## src/rtl/cpu_defs_pkg.sv

```systemverilog
// Shared encodings for the LEGv8 control path: states, instruction classes,
// opcode patterns with don't-care masks, and datapath mux encodings.
package cpu_defs_pkg;

   typedef enum logic [2:0] {
      S_IDLE, S_FETCH, S_DECODE, S_EXEC, S_MEM, S_WB, S_BRANCH, S_HALT
   } state_e;

   typedef enum logic [3:0] {
      C_R, C_ADDI, C_LD, C_ST, C_CB_Z, C_CB_NZ, C_B, C_HALT, C_ILLEGAL
   } iclass_e;

   // A mask bit of 0 marks an opcode bit that belongs to the immediate field
   localparam logic [10:0] OP_ADD   = 11'b10001011000, MSK_ADD   = 11'b11111111111;
   localparam logic [10:0] OP_SUB   = 11'b11001011000, MSK_SUB   = 11'b11111111111;
   localparam logic [10:0] OP_AND   = 11'b10001010000, MSK_AND   = 11'b11111111111;
   localparam logic [10:0] OP_ORR   = 11'b10101010000, MSK_ORR   = 11'b11111111111;
   localparam logic [10:0] OP_ADDI  = 11'b10010001000, MSK_ADDI  = 11'b11111111110;
   localparam logic [10:0] OP_LDUR  = 11'b11111000010, MSK_LDUR  = 11'b11111111111;
   localparam logic [10:0] OP_STUR  = 11'b11111000000, MSK_STUR  = 11'b11111111111;
   localparam logic [10:0] OP_CBZ   = 11'b10110100000, MSK_CBZ   = 11'b11111111000;
   localparam logic [10:0] OP_CBNZ  = 11'b10110101000, MSK_CBNZ  = 11'b11111111000;
   localparam logic [10:0] OP_B     = 11'b00010100000, MSK_B     = 11'b11111100000;
   localparam logic [10:0] OP_HALT  = 11'b11111111111, MSK_HALT  = 11'b11111111111;

   localparam logic [1:0] ALUOP_ADD   = 2'b00;
   localparam logic [1:0] ALUOP_PASSB = 2'b01;
   localparam logic [1:0] ALUOP_FUNCT = 2'b10;

   localparam logic [1:0] SRCB_REG  = 2'b00;
   localparam logic [1:0] SRCB_DIMM = 2'b01;
   localparam logic [1:0] SRCB_AIMM = 2'b10;
   localparam logic [1:0] SRCB_FOUR = 2'b11;

   localparam logic PCSRC_ALU = 1'b0;
   localparam logic PCSRC_BR  = 1'b1;

   function automatic logic op_match(input logic [10:0] op, input logic [10:0] pat,
                                     input logic [10:0] msk);
      return ((op ^ pat) & msk) == 11'b0;
   endfunction

endpackage

```

## src/rtl/cpu_opcode_class.sv

```systemverilog
// Combinational opcode classifier; shared with the single-cycle control.
module cpu_opcode_class
   import cpu_defs_pkg::*;
(
   input  logic [10:0] opcode,
   output iclass_e     cls
);

   always_comb begin
      cls = C_ILLEGAL;
      if (op_match(opcode, OP_ADD, MSK_ADD) || op_match(opcode, OP_SUB, MSK_SUB) ||
          op_match(opcode, OP_AND, MSK_AND) || op_match(opcode, OP_ORR, MSK_ORR))
         cls = C_R;
      else if (op_match(opcode, OP_ADDI, MSK_ADDI)) cls = C_ADDI;
      else if (op_match(opcode, OP_LDUR, MSK_LDUR)) cls = C_LD;
      else if (op_match(opcode, OP_STUR, MSK_STUR)) cls = C_ST;
      else if (op_match(opcode, OP_CBZ,  MSK_CBZ))  cls = C_CB_Z;
      else if (op_match(opcode, OP_CBNZ, MSK_CBNZ)) cls = C_CB_NZ;
      else if (op_match(opcode, OP_B,    MSK_B))    cls = C_B;
      else if (op_match(opcode, OP_HALT, MSK_HALT)) cls = C_HALT;
   end

endmodule

```

## src/rtl/cpu_multicycle_ctrl.sv

```systemverilog
// Multi-cycle LEGv8 sequencer: state and class registers, next-state logic,
// and a Moore output decode (plus mem_ready/zero-qualified PC/IR strobes).
module cpu_multicycle_ctrl
   import cpu_defs_pkg::*;
(
   input  logic        clk,
   input  logic        reset,
   input  logic [10:0] opcode,
   input  logic        zero,
   input  logic        mem_ready,
   output logic        PCWrite,
   output logic        IRWrite,
   output logic        MemRead,
   output logic        MemWrite,
   output logic        MemtoReg,
   output logic        RegWrite,
   output logic        Reg2Loc,
   output logic        ALUSrcA,
   output logic [1:0]  ALUSrcB,
   output logic [1:0]  ALUOp,
   output logic        PCSource,
   output logic        IorD,
   output logic        halted,
   output logic        illegal
);

   state_e  state_q, state_d;
   iclass_e cls_q, cls_d, cls_dec;

   cpu_opcode_class u_class (
      .opcode (opcode),
      .cls    (cls_dec)
   );

   always_ff @(posedge clk) begin
      if (reset) begin
         state_q <= S_IDLE;
         cls_q   <= C_ILLEGAL;
      end else begin
         state_q <= state_d;
         cls_q   <= cls_d;
      end
   end

   // Class is captured only in DECODE so later opcode changes cannot leak in
   always_comb begin
      cls_d   = (state_q == S_DECODE) ? cls_dec : cls_q;
      state_d = state_q;
      case (state_q)
         S_IDLE:   state_d = S_FETCH;
         S_FETCH:  if (mem_ready) state_d = S_DECODE;
         S_DECODE: begin
            case (cls_dec)
               C_R, C_ADDI, C_LD, C_ST: state_d = S_EXEC;
               C_CB_Z, C_CB_NZ, C_B:    state_d = S_BRANCH;
               C_HALT:                  state_d = S_HALT;
               default:                 state_d = S_FETCH;
            endcase
         end
         S_EXEC:   state_d = (cls_q == C_LD || cls_q == C_ST) ? S_MEM : S_WB;
         S_MEM:    if (mem_ready) state_d = (cls_q == C_LD) ? S_WB : S_FETCH;
         S_WB:     state_d = S_FETCH;
         S_BRANCH: state_d = S_FETCH;
         S_HALT:   state_d = S_HALT;
         default:  state_d = S_IDLE;
      endcase
   end

   always_comb begin
      PCWrite  = 1'b0;
      IRWrite  = 1'b0;
      MemRead  = 1'b0;
      MemWrite = 1'b0;
      MemtoReg = 1'b0;
      RegWrite = 1'b0;
      Reg2Loc  = 1'b0;
      ALUSrcA  = 1'b0;
      ALUSrcB  = SRCB_REG;
      ALUOp    = ALUOP_ADD;
      PCSource = PCSRC_ALU;
      IorD     = 1'b0;
      halted   = 1'b0;
      illegal  = 1'b0;
      case (state_q)
         S_FETCH: begin
            MemRead = 1'b1;
            ALUSrcB = SRCB_FOUR;
            PCWrite = mem_ready;
            IRWrite = mem_ready;
         end
         S_DECODE: illegal = (cls_dec == C_ILLEGAL);
         S_EXEC: begin
            ALUSrcA = 1'b1;
            case (cls_q)
               C_R:    begin ALUSrcB = SRCB_REG;  ALUOp = ALUOP_FUNCT; end
               C_ADDI: begin ALUSrcB = SRCB_AIMM; ALUOp = ALUOP_FUNCT; end
               C_LD:   ALUSrcB = SRCB_DIMM;
               C_ST:   begin ALUSrcB = SRCB_DIMM; Reg2Loc = 1'b1; end
               default: ;
            endcase
         end
         S_MEM: begin
            IorD     = 1'b1;
            MemRead  = (cls_q == C_LD);
            MemWrite = (cls_q == C_ST);
            Reg2Loc  = (cls_q == C_ST);
         end
         S_WB: begin
            RegWrite = 1'b1;
            MemtoReg = (cls_q == C_LD);
         end
         S_BRANCH: begin
            Reg2Loc  = 1'b1;
            ALUSrcA  = 1'b1;
            ALUOp    = ALUOP_PASSB;
            PCSource = PCSRC_BR;
            PCWrite  = (cls_q == C_B) || (cls_q == C_CB_Z && zero) ||
                       (cls_q == C_CB_NZ && !zero);
         end
         S_HALT:  halted = 1'b1;
         default: ;
      endcase
   end

endmodule
```

## config.mk

```make
export PLATFORM = ihp-sg13g2
export DESIGN_NAME = cpu_multicycle_ctrl
export DESIGN_NICKNAME = d
export VERILOG_FILES = /design/src/rtl/cpu_defs_pkg.sv /design/src/rtl/cpu_opcode_class.sv /design/src/rtl/cpu_multicycle_ctrl.sv
export SDC_FILE = /design/constraint.sdc
export NUM_CORES = 1
export LEC_CHECK = 0
export BUFFER_PORTS_ARGS = -buffer_cell sg13g2_buf_2
export CORE_UTILIZATION = 30
export DETAILED_ROUTE_END_ITERATION = 8
export PLACE_DENSITY = 0.58
export SYNTH_ARGS = -nofsm -noshare
export SYNTH_HDL_FRONTEND = slang
export SYNTH_SLANG_ARGS = --single-unit
```

## constraint.sdc

```tcl
create_clock -name clk -period 0.93 [get_ports clk]
set_input_delay 0 -clock clk [delete_from_list [all_inputs] [get_ports clk]]
set_output_delay 0 -clock clk [all_outputs]
set_load 0.02 [all_outputs]
```

## ihp-sg13g2_excerpts/config.mk

```make
# Some lines of ihp-sg13g2/config.mk
# A value set with ?= is a default, which the design's own settings replace.
export DONT_USE_CELLS += \
sg13g2_lgcp_1 \
sg13g2_sighold \
sg13g2_slgcp_1 \
sg13g2_dfrbp_2
export CORE_MARGIN ?= 17.5
export PLACE_DENSITY ?= 0.65
export MIN_ROUTING_LAYER    ?= Metal2
export MAX_ROUTING_LAYER    ?= Metal5
```

## ihp-sg13g2_excerpts/tech.lef

```lef
# Some lines of ihp-sg13g2/lef/sg13g2_tech.lef
LAYER Metal2
  TYPE ROUTING ;
  DIRECTION VERTICAL ;
  PITCH 0.48 ;
  WIDTH 0.20 ;
END Metal2
LAYER Metal3
  TYPE ROUTING ;
  DIRECTION HORIZONTAL ;
  PITCH 0.42 ;
  WIDTH 0.20 ;
END Metal3
LAYER Metal4
  TYPE ROUTING ;
  DIRECTION VERTICAL ;
  PITCH 0.48 ;
  WIDTH 0.20 ;
END Metal4
LAYER Metal5
  TYPE ROUTING ;
  DIRECTION HORIZONTAL ;
  PITCH 0.42 ;
  WIDTH 0.20 ;
END Metal5
# Some lines of ihp-sg13g2/lef/sg13g2_stdcell.lef
SITE CoreSite
  CLASS CORE ;
  SIZE 0.48 BY 3.78 ;
END CoreSite
```

## ihp-sg13g2_excerpts/setRC.tcl

```tcl
# Some lines of ihp-sg13g2/setRC.tcl
# Resistance in kohm and capacitance in pF, per um of wire. Final timing uses extracted values instead.
set_layer_rc -layer Metal2 -resistance 2.53519E-03 -capacitance 1.69121E-04
set_layer_rc -layer Metal3 -resistance 1.54329E-03 -capacitance 1.82832E-04
set_layer_rc -layer Metal4 -resistance 6.31424E-04 -capacitance 1.66454E-04
set_layer_rc -layer Metal5 -resistance 6.84051E-04 -capacitance 8.57431E-05
set_wire_rc -signal -resistance 2.07259E-03 -capacitance 1.73072E-04
set_wire_rc -clock -resistance 2.48603E-03 -capacitance 1.44812E-04
```

## ihp-sg13g2_excerpts/cells.lib

```liberty
/* Parts of the Liberty data used for synthesis and timing (excerpt, values as in the source). It
   holds, for a selection of cell families, the type with the most total area after synthesis of the
   first run. It also covers part of the worst setup path after synthesis of the first run. Some of
   that path's arcs have their delay table, with only the index points near the path's slews and
   loads. Where several tables fit an arc's edges, the slowest sets its delay; tables that set no
   delay on this path are left out. Other cells, attributes and tables are omitted. */
/* ihp-sg13g2/lib/sg13g2_stdcell_typ_1p20V_25C.lib */
library (sg13g2_stdcell_typ_1p20V_25C) {
  delay_model : table_lookup;
  capacitive_load_unit (1,pf);
  leakage_power_unit : "1pW";
  time_unit : "1ns";
  voltage_unit : "1V";
  nom_temperature : 25;
  nom_voltage : 1.2;
  operating_conditions (sg13g2_stdcell_typ_1p20V_25C) {
    process : 1;
    temperature : 25;
    voltage : 1.2;
  }
  lu_table_template (TIMING_DELAY_7x7ds1) {
    variable_1 : input_net_transition;
    variable_2 : total_output_net_capacitance;
  }
  cell (sg13g2_a221oi_1) {
    area : 14.5152;
    cell_leakage_power : 157.856;
    pin (Y) {
      direction : "output";
      function : "!((A1*A2)+(B1*B2)+C1)";
      max_capacitance : 0.3;
      timing () {
        related_pin : "B2";
        timing_sense : negative_unate;
        timing_type : combinational;
        when : "(A1 * !A2 * B1 * !C1)";
        cell_fall (TIMING_DELAY_7x7ds1) {
          index_1 ("0.174, 0.3294");
          index_2 ("0.001, 0.0234, 0.039");
          values ( \
            "0.100425, 0.214726, 0.282057", \
            "0.129374, 0.268733, 0.343758" \
          );
        }
      }
    }
    pin (A1) {
      direction : "input";
      capacitance : 0.00296655;
    }
    pin (A2) {
      direction : "input";
      capacitance : 0.00300247;
    }
    pin (B1) {
      direction : "input";
      capacitance : 0.00292453;
    }
    pin (B2) {
      direction : "input";
      capacitance : 0.00302059;
    }
    pin (C1) {
      direction : "input";
      capacitance : 0.0028559;
    }
  }
  cell (sg13g2_and2_1) {
    area : 9.072;
    cell_leakage_power : 137.61;
    pin (X) {
      direction : "output";
      function : "(A*B)";
      max_capacitance : 0.3;
    }
    pin (A) {
      direction : "input";
      capacitance : 0.00254256;
    }
    pin (B) {
      direction : "input";
      capacitance : 0.00253612;
    }
  }
  cell (sg13g2_buf_2) {
    area : 9.072;
    pin (X) {
      direction : "output";
      function : "A";
      max_capacitance : 0.6;
      timing () {
        related_pin : "A";
        timing_sense : positive_unate;
        timing_type : combinational;
        cell_rise (TIMING_DELAY_7x7ds1) {
          index_1 ("0.0186, 0.0966, 0.174");
          index_2 ("0.001, 0.0468");
          values ( \
            "0.0560683, 0.126202", \
            "0.0935084, 0.164723", \
            "0.117733, 0.190429" \
          );
        }
      }
    }
    pin (A) {
      direction : "input";
      capacitance : 0.00261926;
    }
  }
  cell (sg13g2_dfrbpq_1) {
    area : 48.9888;
    cell_leakage_power : 510.516;
    pin (Q) {
      direction : "output";
      function : "IQ";
      max_capacitance : 0.3;
      timing () {
        related_pin : "CLK";
        timing_sense : non_unate;
        timing_type : rising_edge;
        cell_rise (TIMING_DELAY_7x7ds1) {
          index_1 ("0.0186, 0.0966");
          index_2 ("0.001, 0.0234");
          values ( \
            "0.156312, 0.221556", \
            "0.193883, 0.259702" \
          );
        }
      }
    }
    pin (CLK) {
      direction : "input";
      capacitance : 0.00276968;
    }
    pin (D) {
      direction : "input";
      capacitance : 0.00141962;
    }
    pin (RESET_B) {
      direction : "input";
      capacitance : 0.00508666;
    }
    ff (IQ,IQN) {
      clear : "RESET_B'";
      clocked_on : "CLK";
      next_state : "D";
    }
  }
  cell (sg13g2_nand2b_1) {
    area : 9.072;
    cell_leakage_power : 128.618;
    pin (Y) {
      direction : "output";
      function : "!(!A_N*B)";
      max_capacitance : 0.3;
    }
    pin (A_N) {
      direction : "input";
      capacitance : 0.00224218;
    }
    pin (B) {
      direction : "input";
      capacitance : 0.00302537;
    }
  }
  cell (sg13g2_nor2_1) {
    area : 7.2576;
    cell_leakage_power : 82.9235;
    pin (Y) {
      direction : "output";
      function : "!(A+B)";
      max_capacitance : 0.3;
      timing () {
        related_pin : "B";
        timing_sense : negative_unate;
        timing_type : combinational;
        cell_rise (TIMING_DELAY_7x7ds1) {
          index_1 ("0.0186, 0.0966, 0.174");
          index_2 ("0.001, 0.0234, 0.039, 0.0648");
          values ( \
            "0.0354437, 0.167884, 0.257977, 0.406183", \
            "0.0583183, 0.203188, 0.293381, 0.442158", \
            "0.0706742, 0.236449, 0.327929, 0.476635" \
          );
        }
      }
    }
    pin (A) {
      direction : "input";
      capacitance : 0.00304068;
    }
    pin (B) {
      direction : "input";
      capacitance : 0.00291906;
    }
  }
}
```

**After elaboration in Yosys (flattened, before gate mapping)**

Memories as Yosys holds them, arrays and structs flattened.
Cells that the tools add are included.

- Register bits after elaboration: 7
- Latch bits: 0
- RAM bits: 0
- Memory bits (read-only): 16
- Bits of input ports: 15
- Output and inout bits: 16
- Logic and storage cells: 88
- Memories kept: 1

- Add/sub/neg operators: 0
- Multipliers: 0
- Div/mod/pow operators: 0
- Magnitude comparators: 0
- Equal/unequal tests: 16
- Shifts and indexed selects: 0
- Mux-type cells: 31
- Bitwise logic cells: 11
- Reduce and logical (&&, ||, !) cells: 27

Memory list:

| name | depth | width | read ports | clocked after memory_dff | write ports | RTL line | source |
|---|---|---|---|---|---|---|---|
| (no name shown) | 8 | 2 | 1 | 0 | 0 | cpu_multicycle_ctrl.sv:53 | `case (cls_dec)` |

Operators with widths:

| operator | count |
|---|---|
| logical NOT 11 bit | 11 |
| 2-to-1 mux 4 bit | 8 |
| case mux 3 bit (6 select lines) | 1 |
| NOT 5 bit | 3 |
| == test 3 bit (second input constant) | 4 |
| == test 4 x 3 -> 1 bit (second input constant) | 3 |
| 2-to-1 mux 3 bit | 4 |
| NOT 4 bit | 3 |
| case mux 2 bit (2 select lines) | 3 |
| 2-to-1 mux 1 bit | 11 |
| NOT 11 bit | 1 |
| == test 4 x 2 -> 1 bit (second input constant) | 2 |
| == test 3 x 2 -> 1 bit (second input constant) | 2 |
| logical OR 1 bit | 6 |
| NOT 3 bit | 2 |
| NOT 6 bit | 1 |
| OR reduction 2 bit | 3 |
| == test 4 x 1 -> 1 bit (second input constant) | 1 |
| == test 4 bit (second input constant) | 1 |
| logical NOT 4 bit | 1 |
| != test 2 bit (second input constant) | 2 |
| case mux 1 bit (2 select lines) | 2 |
| == test 3 x 1 -> 1 bit (second input constant) | 1 |
| logical NOT 3 bit | 1 |
| other kinds (7) | 8 |

**Depth between registers and ports, before layout**

Gate-level depths: netlist of the first run.
An unclocked memory read counts as a cell.

- Depth in word-level cells: 13
- Depth in mapped cells: 6

**Modules after synthesis**

From an unflattened synthesis of the first run, not the netlist that was laid out.

- Cells, all modules: 108
- Area, all modules: 1353.5 µm²

Modules (own cells, without submodules):

| module | times used | cells each | area each (µm²) |
|---|---|---|---|
| cpu_multicycle_ctrl | 1 | 74 | 1026.9 |
| cpu_opcode_class | 1 | 34 | 326.6 |

**Least setup slack after synthesis of the first run**

OpenSTA, ideal clock, no wires.

- Path type: register to register
- From: register state_q[2]
- To: register state_q[2]
- Arrival: 0.789 ns
- Required time: 0.806 ns
- Path slack: 0.017 ns
- Stages on the path, launching flop included: 6
- Buffers on the path: 1
- Period minus slack after synthesis: 0.913 ns
- Cell sequence: dfrbpq_1 > buf_2 > nand2b_1 > nor2_1 > a221oi_1 > nor2_1

- Longest elaborated chain between the ends: 3
- Elaborated cells between the ends (all ways): 13

RTL lines:

| what | RTL line | source |
|---|---|---|
| from (decl) | cpu_multicycle_ctrl.sv:27 | `state_e state_q, state_d;` |
| from (signal assigned) | cpu_multicycle_ctrl.sv:40 | `state_q <= state_d;` |
| == test 3 bit, or another cell as far along | cpu_multicycle_ctrl.sv:49 | `case (state_q)` |
| OR reduction 3 bit (no source line) or != test 2 bit (tied branches) | n/a |  |
| case mux 3 bit (6 select lines) or AND reduction 2 bit (tied branches) | n/a |  |

Several ways; a longest one is shown, not always the timed one.
A chain may end at the register's enable or synchronous reset.

**Worst setup path in the final report of the first run**

- From: register state_q[1]
- To: output PCWrite

- Longest elaborated chain between the ends: 2
- Elaborated cells between the ends (all ways): 3

RTL lines:

| what | RTL line | source |
|---|---|---|
| == test 3 bit or == test 3 x 1 -> 1 bit (tied branches) | cpu_multicycle_ctrl.sv:84 | `case (state_q)` |
| case mux 1 bit (2 select lines) (*) | cpu_multicycle_ctrl.sv:84 |  |
| to (decl) | cpu_multicycle_ctrl.sv:11 | `output logic PCWrite,` |

Every way passes the cells marked *; elsewhere a longest branch is shown, timed or not.

**The excerpt's cells in the synthesized netlist of the first run**

Instances and area:

| cell type | count | total area (µm²) |
|---|---|---|
| dfrbpq_1 | 7 | 342.9 |
| nor2_1 | 14 | 101.6 |
| and2_1 | 9 | 81.6 |
| a221oi_1 | 4 | 58.1 |
| nand2b_1 | 6 | 54.4 |
| buf_2 | 2 | 18.1 |
| types not in the excerpt (23) | 58 | 598.7 |
| total | 100 | 1255.5 |

**Cell delays on the worst setup path before layout of the first run**

OpenSTA, ideal clock, no wires.

- Path type: register to register
- Launch clock arrival: 0.0000 ns

Arcs:

| cell type | pins | transitions | slew at the input (ns) | fanout | output load (pF) | cell delay (ns) | output arrival (ns) |
|---|---|---|---|---|---|---|---|
| dfrbpq_1 | CLK -> Q | rise -> rise | 0.0000 | 1 | 0.0027 | 0.1522 | 0.1522 |
| buf_2 | A -> X | rise -> rise | 0.0235 | 10 | 0.0302 | 0.1032 | 0.2553 |
| nand2b_1 | B -> Y | rise -> fall | 0.0718 | 5 | 0.0143 | 0.1150 | 0.3704 |
| nor2_1 | B -> Y | fall -> rise | 0.0981 | 4 | 0.0288 | 0.2353 | 0.6057 |
| a221oi_1 | B2 -> Y | rise -> fall | 0.2528 | 1 | 0.0028 | 0.1256 | 0.7312 |
| nor2_1 | B -> Y | fall -> rise | 0.0855 | 1 | 0.0014 | 0.0577 | 0.7889 |

- Arrival: 0.7889 ns
- Required time: 0.8063 ns
- Path slack: 0.0174 ns

==> impl.org, run 1 <==
** Drt
- Pre-antenna DRT Iters :: 4
- The routed layout has 894 vias.
- Dividing the detail-routed via count by the number of cells gives 5.519.
- Number of nets with antenna violations after detailed routing :: 0
- The final layout contains routed wiring with a total length of 3292 um.
- Top layer reached by signal wires :: Metal4
- Drt drc :: 0
- After detailed routing, the wire length on Metal2 is 1606 um.
- Detail Route Metal4 WL :: 71 um
- Avg WL per Cell :: 20.32 um
- Metal3 wire length :: 1614 um
- 1st-iter DRT viols :: 71

** Die
- Number of well taps :: 0
- Measured along the x axis, the die boundary spans 99.70 um.
- Count of boundary I/O pins :: 31
- Site row count :: 16
- The floorplan step defined a core boundary enclosing 0.003890 sq mm.
- For this configuration, the core starts out at a cell density of 0.3228.
- Area enclosed by the die boundary :: 0.009939 sq mm
- Y dimension of the die :: 99.70 um

** Critical path
- Slowest cell on crit path :: dfrbpq_2
- Cell family with most CP delay :: simple AND/OR/NAND/NOR gates
- The critical path in this run is classified as flop to output port.
- Element type at the critical path start :: flop
- STA puts the critical path data arrival time at 930 ps.
- Data on the critical path is required at its endpoint by 930 ps.
- The number of buffers and inverters on the critical path is 2.
- On the worst path, the slowest cell contributes a delay of 210 ps.
- Cells along the critical path :: buf_2 -> nor2b_2 -> nor2b_2 -> and2_1 -> nand2b_1 -> buf_2
- Of all nets on the critical path, the largest fanout is 6.
- STA classifies the critical path endpoint as an output port.
- The worst register-to-register path has a setup slack of 20 ps.

** CTS
- The tree is rooted in a buf_2.
- Clk pin slew, worst setup/hold paths :: 50 ps
- The number of hold buffers added after CTS was 0.
- TritonCTS built the clock tree.
- In this run the number of H-tree levels came out at 1.
- Clock latency at the later pin of the worst-skew pair :: 150 ps
- Clk sinks :: 7
- No sink is reached through more buffers than the 2 on the longest clock path.
- The number of clock buffers added by TritonCTS is 3.

** Final layout
- The final layout contains 178 nets.
- Of the cells placed in the final design, the portion with a size suffix greater than 1 is 0.3642.
- Area added between synthesis and finish :: 47.54%
- ANT cells :: 0
- Post-route non-filler standard cell count :: 162
- Utilization after layout :: 0.4762

** STA
- Final total negative setup slack :: 0 ps
- Transition time at the pin with the least slew margin :: 195.4 ps
- Of the available clock period, the critical path in the final layout requires 0.9997.
- Worst hold slack across all endpoints :: 41.70 ps
- Setup violators final :: 0
- The worst path needs 929.7 ps of the cycle, external delays included.
- Number of max-fanout violations in the final report :: 0
- Timing would allow up to 1.076 GHz.
- Worst clock skew on the final layout :: 5.232 ps
- The worst pin sits at a relative slew slack of 0.9221.
- Max-slew violation count :: 0
- Setup repair after global routing could not meet its margin everywhere.
- The number of hold violations in the final report came to 0.

** Global route
- The number of global-route vias before repair is 937.
- The first global-routing pass estimated 5392 um of wire.
- The total overflow left after global routing is 0.
- Largest net degree at the start of global routing :: 8
- Antenna violations before repair :: 0
- Overall Global Routing Usage :: 0.04858

** Synth
- Counting every instance in the synthesized netlist gives 100.
- The share of the Yosys chip area taken by registers is 0.2731.
- Ranked by total cell area, the synthesized netlist is headed by dfrbpq_1 (27%), nor2_1 (8.1%), and2_1 (6.5%).
- Synthesized area per cell :: 12.56 sq um
- Number of different library cells in the post-synthesis netlist :: 29
- In the synthesized netlist, the cells that appear most often are nor2_1 (14), and2_1 (9), nor3_1 (9).
- Number of synthesized register bits :: 7
- Of the post-synthesis cell area, the dominant cell type holds 0.2731.
- Most repeated cell in the gate-level netlist after synthesis :: nor2_1
- For this run, the number of Yosys warnings is 1.
- Cell accounting for the most synthesized area :: dfrbpq_1
- Post-synthesis cell area :: 0.001256 sq mm
- Most used flip-flop cell after synthesis :: dfrbpq_1

** Placed design
- Cell Count Post-Placement :: 142
- Count of port buffers added during placement :: 30
- Routability-driven placement finished with a final weighted congestion of 0.5213.
- Detailed placement finished with a half-perimeter wire length of 2626 um.

** Flow run
- Across the run, the number of max-cap violations was 0.

** Run status
- Outcome :: completed

** Min path
- The min-delay analysis places its worst path in the category primary input to flop.

** Pwr
- Maximum resistive drop on vdd :: 4.450 mV
- In this run the static leakage power is 131.8 nW.
- Total power divided by cell area :: 388.8 mW/mm^2
- Total power :: 0.7202 mW
==> cells in the final DEF (no fill, tap or decap), drive strengths merged, types with 6 or more instances in the layout <==
cell	netlist	layout
and2	9	9
buf	3	58
dfrbpq	7	7
nand2b	6	6
nor2	15	15
nor2b	8	8
nor3	9	9
tiehi	1	7
==> layout make-up <==
| cell class | count | area (sq um) |
|---|---|---|
| fillers | 265 | 2038 |
| multi-input cells | 85 | 909.0 |
| tie cells | 7 | 50.80 |
| flip-flops and latches | 7 | 348.4 |
| clock inverters | 1 | 5.443 |
| clock buffers | 3 | 27.22 |
| inverters | 4 | 21.77 |
| repair buffers | 55 | 489.9 |
==> report_power, final <==
group	internal [mW]	total (mW)	switching (mW)
Combinational	0.0809	0.165	0.0836
Sequential	0.414	0.421	0.00702
Clock	0.0668	0.135	0.0676
==> repair_timing <==
| action | in CTS | in global routing |
|---|---|---|
| gates resized for setup | 9 | 10 |
| pin swaps | 3 | 5 |
| setup buffers | 9 | 7 |
| setup endpoints to repair | 8 | 16 |
==> sequential cells by signal, indices dropped and copies added, names as in the netlist <==
signal   cells
cls_q        4
state_q      3
==> per-stage QoR <==
stage	setup WS [ps]	area (sq um)
floorplan	17.37	1299
global placement	0.8263	1611
detailed placement	-24.78	1611
CTS	-39.30	1745
global route	-106.6	1853
finish	0.2848	1853
==> kinds of logic after synthesis <==
| group | count (synthesis) | share of synthesized area |
|---|---|---|
| DFF | 7 | 0.2731 |
| other | 1 | 0.005781 |
| xor gates and xnor gates | 1 | 0.01156 |
| muxes | 1 | 0.01590 |
| AOI/OAI and AO/OA | 18 | 0.1618 |
| buffers and inverters | 7 | 0.03757 |
| and+or+nand+nor | 65 | 0.4942 |
==> metal layers <==
metal,global-route usage,vias to the layer above
Metal1,-,475
Metal2,0.1177,401
Metal3,0.07986,18
Metal4,0.001502,0
Metal5,0,-
==> path summary, 6_finish.rpt <==
path,cells past startpoint,to,startpoint
hold reg to reg,2,cls_q[1],cls_q[1]
hold / removal,2,state_q[2],reset
setup reg to reg,6,cls_q[0],state_q[1]
setup / recovery,6,PCWrite,state_q[1]
No activity file was read; power rests on OpenSTA's default activity.
==> run 2, diff against run 1 <==
--- a/config.mk
+++ b/config.mk
@@ -6,9 +6,10 @@
 export NUM_CORES = 1
 export LEC_CHECK = 0
 export BUFFER_PORTS_ARGS = -buffer_cell sg13g2_buf_2
-export CORE_UTILIZATION = 30
+export CORE_AREA = 18 18 81 84
 export DETAILED_ROUTE_END_ITERATION = 8
-export PLACE_DENSITY = 0.58
+export DIE_AREA = 0 0 99 102
+export PLACE_DENSITY = 0.53
 export SYNTH_ARGS = -nofsm -noshare
 export SYNTH_HDL_FRONTEND = slang
 export SYNTH_SLANG_ARGS = --single-unit
==> impl.org, run 2 (synthesized netlist as in run 1, its figures left out) <==
** STA
- Unrepaired setup endpoints after global routing :: yes
- The max-fanout violation count came to 0 (unchanged).
- Worst clock skew on the final layout :: 11.38 ps (+6.152 ps)
- The final critical-path required period came to 968.3 ps (+38.63 ps).
- The setup slack of the critical path after layout came to -38.34 ps (-38.63 ps).
- Worst max-slew margin expressed relative to the limit :: 0.9231 (+0.001010)
- The maximum operating frequency was 1.033 GHz (-4.0%).
- The number of hold violations in the final report is 0 (unchanged).
- Transition time at the pin with the least slew margin :: 192.9 ps (-2.534 ps)
- Ratio of final minimum period to clock period :: 1.041 (+0.04153)
- The final hold slack is 21.58 ps (-20.12 ps).
- The count of pins over their slew limit is 0 (unchanged).
- Setup violators final :: 2 (+2)

** Critical path
- The critical path depth came to 5 (-1).
- Data arrival time of the worst path :: 970 ps (+40 ps)
- Worst-path fanout max :: 5 (-1)
- Critical path buffer and inverter count :: 1 (-1)
- Grouping stages by cell kind, the critical path spends the most delay in simple AND/OR/NAND/NOR gates.
- The critical path's largest stage delay was 220 ps (about the same).
- STA classifies the critical path endpoint as an output port.
- Kind of critical path :: flop to output port
- Walking the worst path, the cells encountered are and2_2 -> nand2b_1 -> nor4_2 -> a21o_1 -> buf_8.
- Element type at the critical path start :: flop
- For this design, the slowest cell found on the critical path is dfrbpq_2.
- The number of cells on the worst reg-to-reg path was 6 (unchanged).
- Required time at the endpoint of the critical path :: 930 ps (about the same)

** Global route
- The Metal3 demand-to-capacity share in global routing was 0.06912 (-0.01074).
- The Metal2 routing resource usage after global routing is 0.1213 (+0.003621).
- The number of global-route vias before repair came to 880 (-6.1%).
- The number of antenna violations at the first check in global routing was 0 (unchanged).
- Most Crowded Layer GR :: Metal2
- The remaining global-route overflow is 0 (unchanged).
- Overall Global Routing Usage :: 0.04631 (-0.002275)
- The largest net degree at the start of global routing is 8 (unchanged).
- First-pass GRT wire length :: 5220 um (-3.2%)
- Metal4 track demand over resource :: 0 (-0.001502)

** Pwr
- The power density over cell area was 397.7 mW/mm^2 (+2.3%).
- Leak :: 138.6 nW (+5.1%)
- Maximum resistive drop on vdd :: 2.630 mV (-41%)

** Flow run
- The count of maximum capacitance violations is 0 (unchanged).

** Drt
- Total wire length after detailed routing :: 3352 um (+1.8%)
- The residual DRC count came to 0 (unchanged).
- Pre-antenna DRT Iters :: 4 (unchanged)
- The number of DRC violations after detailed-routing iteration 0 was 67 (-5.6%).
- Number of nets with antenna violations after detailed routing :: 0 (unchanged)
- The routed via count divided by cell count came to 5.491 (-0.50%).
- The total via count after detailed routing was 884 (-1.1%).
- Avg WL per Cell :: 20.82 um (+2.5%)

** Placed design
- The placer congestion estimate came to 0.5337 (+2.4%).
- Detailed placer's ending HPWL :: 2657 um (+1.2%)
- Cell area after placement :: 0.001628 sq mm (+1.0%)
- The count of input and output buffers is 30 (unchanged).

** CTS
- Clk buf depth :: 2 (unchanged)
- CTS Root Cell :: buf_2
- Clk pin slew, worst setup/hold paths :: 60 ps (about the same)
- Clk sinks :: 7 (unchanged)
- Maximum level of the CTS H-tree :: 1 (unchanged)
- The clock buffer count from CTS was 3 (unchanged).
- Clock latency at the later pin of the worst-skew pair :: 160 ps (about the same)
- Number of hold buffers added after cts :: 0 (unchanged)
- TritonCTS built the clock tree.

** Run status
- The final reports fail on negative setup slack.
- Outcome :: complete, but fails checks

** Die
- The area enclosed by the die boundary came to 0.01010 sq mm (+1.6%).
- The count of standard-cell rows came to 17 (+1).
- Number of well taps :: 0 (unchanged)
- The count of boundary I/O pins came to 31 (unchanged).
- Y dimension of the die :: 102 um (+2.3%)
- Die width :: 99 um (-0.70%)
- The area of the placeable core came to 0.004010 sq mm (+3.1%).
- Starting density of the core :: 0.3131 (-0.009639)

** Final layout
- Top library cells by usage in the layout, fill and taps aside :: buf_2 (35), buf_1 (21), nor2_1 (10)
- The layout cell share with drive strength beyond 1 was 0.3727 (+0.008473).
- Leaving out fill and tap cells, the most frequent cell in the layout is buf_2.
- The number of flip-flops in the largest register was 4 (unchanged).
- The final net count was 177 (-0.56%).
- The register with the most flip-flops in the final layout is cls_q.
- The number of inserted diodes is 0 (unchanged).
- Utilization after layout :: 0.4561 (-0.02010)
- Relative to the synthesized area, the layout overhead comes to 45.67%.
- The largest registers in the layout are cls_q x4, state_q x3.
- The finished layout cell area is 0.001829 sq mm (-1.3%).

** Min path
- The worst hold path stage count was 2 (unchanged).
- Worst Hold Class :: primary input to flop
-- run 2: area by class of cell --
class / instances / area [sq um]
tie: 7 / 50.80
sequential: 7 / 350.2
inverter: 4 / 21.77
multi-input combinational: 85 / 907.2
timing repair buffer: 54 / 466.3
fill: 282 / 2181
clock inverter: 1 / 5.443
clock buffer: 3 / 27.22
-- run 2: worst paths after layout --
kind / startpoint / end / slack, ps
setup / recovery: state_q[1] / ALUSrcB[1] / -40
setup reg to reg: state_q[1] / state_q[1] / 60
hold / removal: reset / state_q[1] / 20
hold reg to reg: cls_q[0] / cls_q[0] / 370
-- run 2: timing repair --
action	CTS	global route
setup buffers	2	11
endpoints found under the setup margin	7	11
pin swaps	0	9
resized for setup	5	14
-- run 2: through the flow --
| stage | TNS, ps | setup slack, ps | power, mW | cells |
|---|---|---|---|---|
| floorplan | 0 | 17.37 | 0.4982 | 106 |
| global placement | 0 | 16.99 | 0.5639 | 144 |
| detailed placement | 0 | 35.98 | 0.5647 | 144 |
| CTS | -23.99 | -19.72 | 0.7077 | 150 |
| global route | -234.8 | -108.3 | 0.7575 | 161 |
| finish | -44.86 | -38.34 | 0.7274 | 161 |
-- run 2: power breakdown --
group	internal [mW]	total [mW]	switching [mW]
Combinational	0.0812	0.163	0.0814
Sequential	0.414	0.421	0.00699
Clock	0.0671	0.144	0.0768
Total	0.562	0.727	0.165
-- run 2: per-layer routing --
| layer | up-vias | wire length [um] |
|---|---|---|
| Metal5 | - | 0 |
| Metal4 | 0 | 39 |
| Metal1 | 473 | - |
| Metal3 | 15 | 1553 |
| Metal2 | 396 | 1759 |
==> run 3, diff against run 2 <==
--- a/config.mk
+++ b/config.mk
@@ -9,6 +9,7 @@
 export CORE_AREA = 18 18 81 84
 export DETAILED_ROUTE_END_ITERATION = 8
 export DIE_AREA = 0 0 99 102
+export MAX_ROUTING_LAYER = Metal4
 export PLACE_DENSITY = 0.53
 export SYNTH_ARGS = -nofsm -noshare
 export SYNTH_HDL_FRONTEND = slang
==> impl.org, run 3 (synthesized netlist as in run 1, its figures left out) <==
** Critical path
- The peak fanout along the critical path was 5 (unchanged).
- For this design, the slowest cell found on the critical path is dfrbpq_2.
- Required time at the endpoint of the critical path :: 930 ps (about the same)
- Critical Path Sink Type :: output port
- The data arrival time at the worst-slack endpoint came to 970 ps (about the same).
- Kind of critical path :: flop to output port
- Cells along the critical path :: and2_2 -> nand2b_1 -> nor4_2 -> a21o_1 -> buf_8
- Critical path's largest stage delay :: 220 ps (about the same)
- Critical path buffer and inverter count :: 1 (unchanged)
- The cell family contributing the most delay on the critical path is simple AND/OR/NAND/NOR gates.
- Element type at the critical path start :: flop

** Drt
- Total wire length after detailed routing :: 3346 um (-0.18%)
- Number of nets with antenna violations after detailed routing :: 0 (unchanged)
- The average detailed-routed wire length per instance came to 20.78 um (-0.18%).
- The Metal4 routed wirelength is 62 um (+59%).
- The residual DRC count came to 0 (unchanged).
- The Metal3 wirelength from detailed routing is 1556 um (+0.19%).
- Routed via count divided by cell count :: 5.478 (-0.23%)
- Pre-antenna DRT Iters :: 4 (unchanged)
- 1st-iter DRT viols :: 70 (+4.5%)
- Via Count :: 882 (-0.23%)
- The total routed wire length on the Metal2 layer came to 1727 um (-1.8%).

** Run status
- The flow ran to the end, but the final reports show violations.
- Violations in the final reports :: negative setup slack

** Final layout
- The utilization after layout was 0.4561 (unchanged).
- Top library cells by usage in the layout, fill and taps aside :: buf_2 (35), buf_1 (21), nor2_1 (10)
- The finished layout cell area is 0.001829 sq mm (unchanged).
- The footprint of the multi-input gates is 907.2 sq um (unchanged).
- The number of inserted diodes came to 0 (unchanged).
- The library cell used most frequently in the layout, excluding fill and tap cells, is buf_2.
- The final net count is 177 (unchanged).
- Most flops, register :: cls_q
- The layout cell share with drive strength beyond 1 came to 0.3727 (unchanged).
- The number of flip-flops in the largest register came to 4 (unchanged).
- In the final layout, the registers with the most flip-flops are cls_q x4, state_q x3.
- Area added between synthesis and finish :: 45.67% (unchanged)
- Filler cells :: 282 (unchanged)
- The sequential cell area is 350.2 sq um (unchanged).

** STA
- The clock skew came to 10.97 ps (-0.4130 ps).
- The setup total negative slack was -46.64 ps (-1.781 ps).
- Setup repair after global routing could not meet its margin everywhere.
- The setup slack of the critical path after layout was -38.06 ps (+0.2772 ps).
- The max-fanout violation count is 0 (unchanged).
- The number of hold violations in the final report came to 0 (unchanged).
- Minimum clock period :: 968.1 ps (-0.2772 ps)
- The count of pins over their slew limit was 0 (unchanged).
- The maximum operating frequency came to 1.033 GHz (about the same).
- The final clock period utilization by the worst path was 1.041 (about the same).
- Worst max-slew margin expressed relative to the limit :: 0.9231 (about the same)
- Setup violators final :: 2 (unchanged)
- The transition time of the tightest slew-check pin is 192.9 ps (-0.01264 ps).

** Pwr
- The final total power came to 0.7272 mW (about the same).
- Total power divided by cell area :: 397.6 mW/mm^2 (about the same)
- The clock network power share was 0.198 (about the same).
- The worst supply voltage drop on vdd is 2.630 mV (about the same).
- The net switching power of the design is 0.1648 mW (-0.17%).
- The design internal power is 0.5622 mW (about the same).
- Fraction of power consumed by combinational cells :: 0.224 (about the same)
- The part of the power in registers is 0.579 (about the same).
- The static power due to leakage came to 138.6 nW (unchanged).
- The switching power share of the total is 0.2267 (-0.0003004).

** CTS
- The clock latency on the worst-skew pair is 160 ps (about the same).
- TritonCTS Buffers :: 3 (unchanged)
- The register clock-pin slew on the reported worst setup and hold paths came to 60 ps (about the same).
- Maximum level of the CTS H-tree :: 1 (unchanged)
- Clk buf depth :: 2 (unchanged)
- CTS tree :: built
- Number of hold buffers added after cts :: 0 (unchanged)
- The count of clock tree sinks was 7 (unchanged).
- CTS placed an instance of buf_2 at the clock tree root.

** Flow run
- The count of maximum capacitance violations came to 0 (unchanged).

** Placed design
- Global placement routability congestion :: 0.6724 (+26%)
- Cell area after placement :: 0.001628 sq mm (unchanged)
- The HPWL after detailed placement is 2657 um (unchanged).
- Count of port buffers added during placement :: 30 (unchanged)
- Pre-CTS WS :: 35.98 ps (unchanged)

** Global route
- Antenna violations before repair :: 0 (unchanged)
- The largest net degree at the start of global routing is 8 (unchanged).
- The number of global-route vias before repair is 881 (+0.11%).
- Overall Global Routing Usage :: 0.06393 (+0.01762)
- The remaining global-route overflow is 0 (unchanged).
- The wire length of the first global-routing pass came to 5234 um (+0.27%).

** Min path
- The min-delay analysis places its worst path in the category primary input to flop.

** Die
- The well-tap cell count is 0 (unchanged).
- Core Area :: 0.004010 sq mm (unchanged)
- The count of boundary I/O pins was 31 (unchanged).
- The count of standard-cell rows was 17 (unchanged).
- The die width came to 99 um (unchanged).
- Starting density of the core :: 0.3131 (unchanged)
- Area enclosed by the die boundary :: 0.01010 sq mm (unchanged)
- Y dimension of the die :: 102 um (unchanged)
run 3: cell counts in the layout (fill, tap and decap cells not counted):
Identical to the previous run, type by type.
run 3: routing by layer:
layer   GRT usage  part of all wire  vias to the layer above
Metal2     0.1213              0.52                      395
Metal3    0.06912              0.47                       14
Metal1          -                 -                      473
Metal4          0             0.019                        0
Metal5          -                 0                        -
run 3: layout make-up:
type | count | share of cell area
Clock buffer | 3 | 0.01488
Clock inverter | 1 | 0.002976
Inverter | 4 | 0.01190
Multi-Input combinational cell | 85 | 0.4960
Sequential cell | 7 | 0.1915
Tie cell | 7 | 0.02778
Timing Repair Buffer | 54 | 0.2550
run 3: stage by stage:
step / hold slack (ps) / cells
after floorplan: 55.75 / 106
after global placement: 188.9 / 144
after detailed placement: 190.2 / 144
after CTS: 19.86 / 150
after global routing: 37.43 / 161
final: 22.79 / 161
run 3: final timing paths:
kind         depth (start not counted)       start  slack [ps]          to
min                                  2       reset          20  state_q[1]
min reg2reg                          2    cls_q[0]         370    cls_q[0]
max reg2reg                          6  state_q[1]          60  state_q[1]
max                                  5  state_q[1]         -40  ALUSrcB[1]
run 3: power by group through the flow:
| stage | Sequential (mW) | Combinational (mW) | Clock (mW) |
|---|---|---|---|
| 4_1_cts | 0.420 | 0.144 | 0.144 |
| 2_1_floorplan | 0.424 | 0.0741 | 0 |
| 3_3_place_gp | 0.424 | 0.140 | 0 |
| 3_5_place_dp | 0.424 | 0.141 | 0 |
| 6_report | 0.421 | 0.163 | 0.144 |
| 5_1_grt | 0.421 | 0.179 | 0.157 |
run 3: worst register-to-register path: cells and delay by family (launching register included):
family | cells | stage delay [ps]
compound gates | 1 | 130
buf+inv | 2 | 170
flops | 1 | 210
simple gates | 3 | 230
run 3: what timing repair did:
| item | 4_1_cts | 5_1_grt |
|---|---|---|
| endpoints found under the setup margin | 7 | 11 |
| pin swaps | 0 | 9 |
| gates resized for setup | 5 | 14 |
| setup buffers | 2 | 11 |
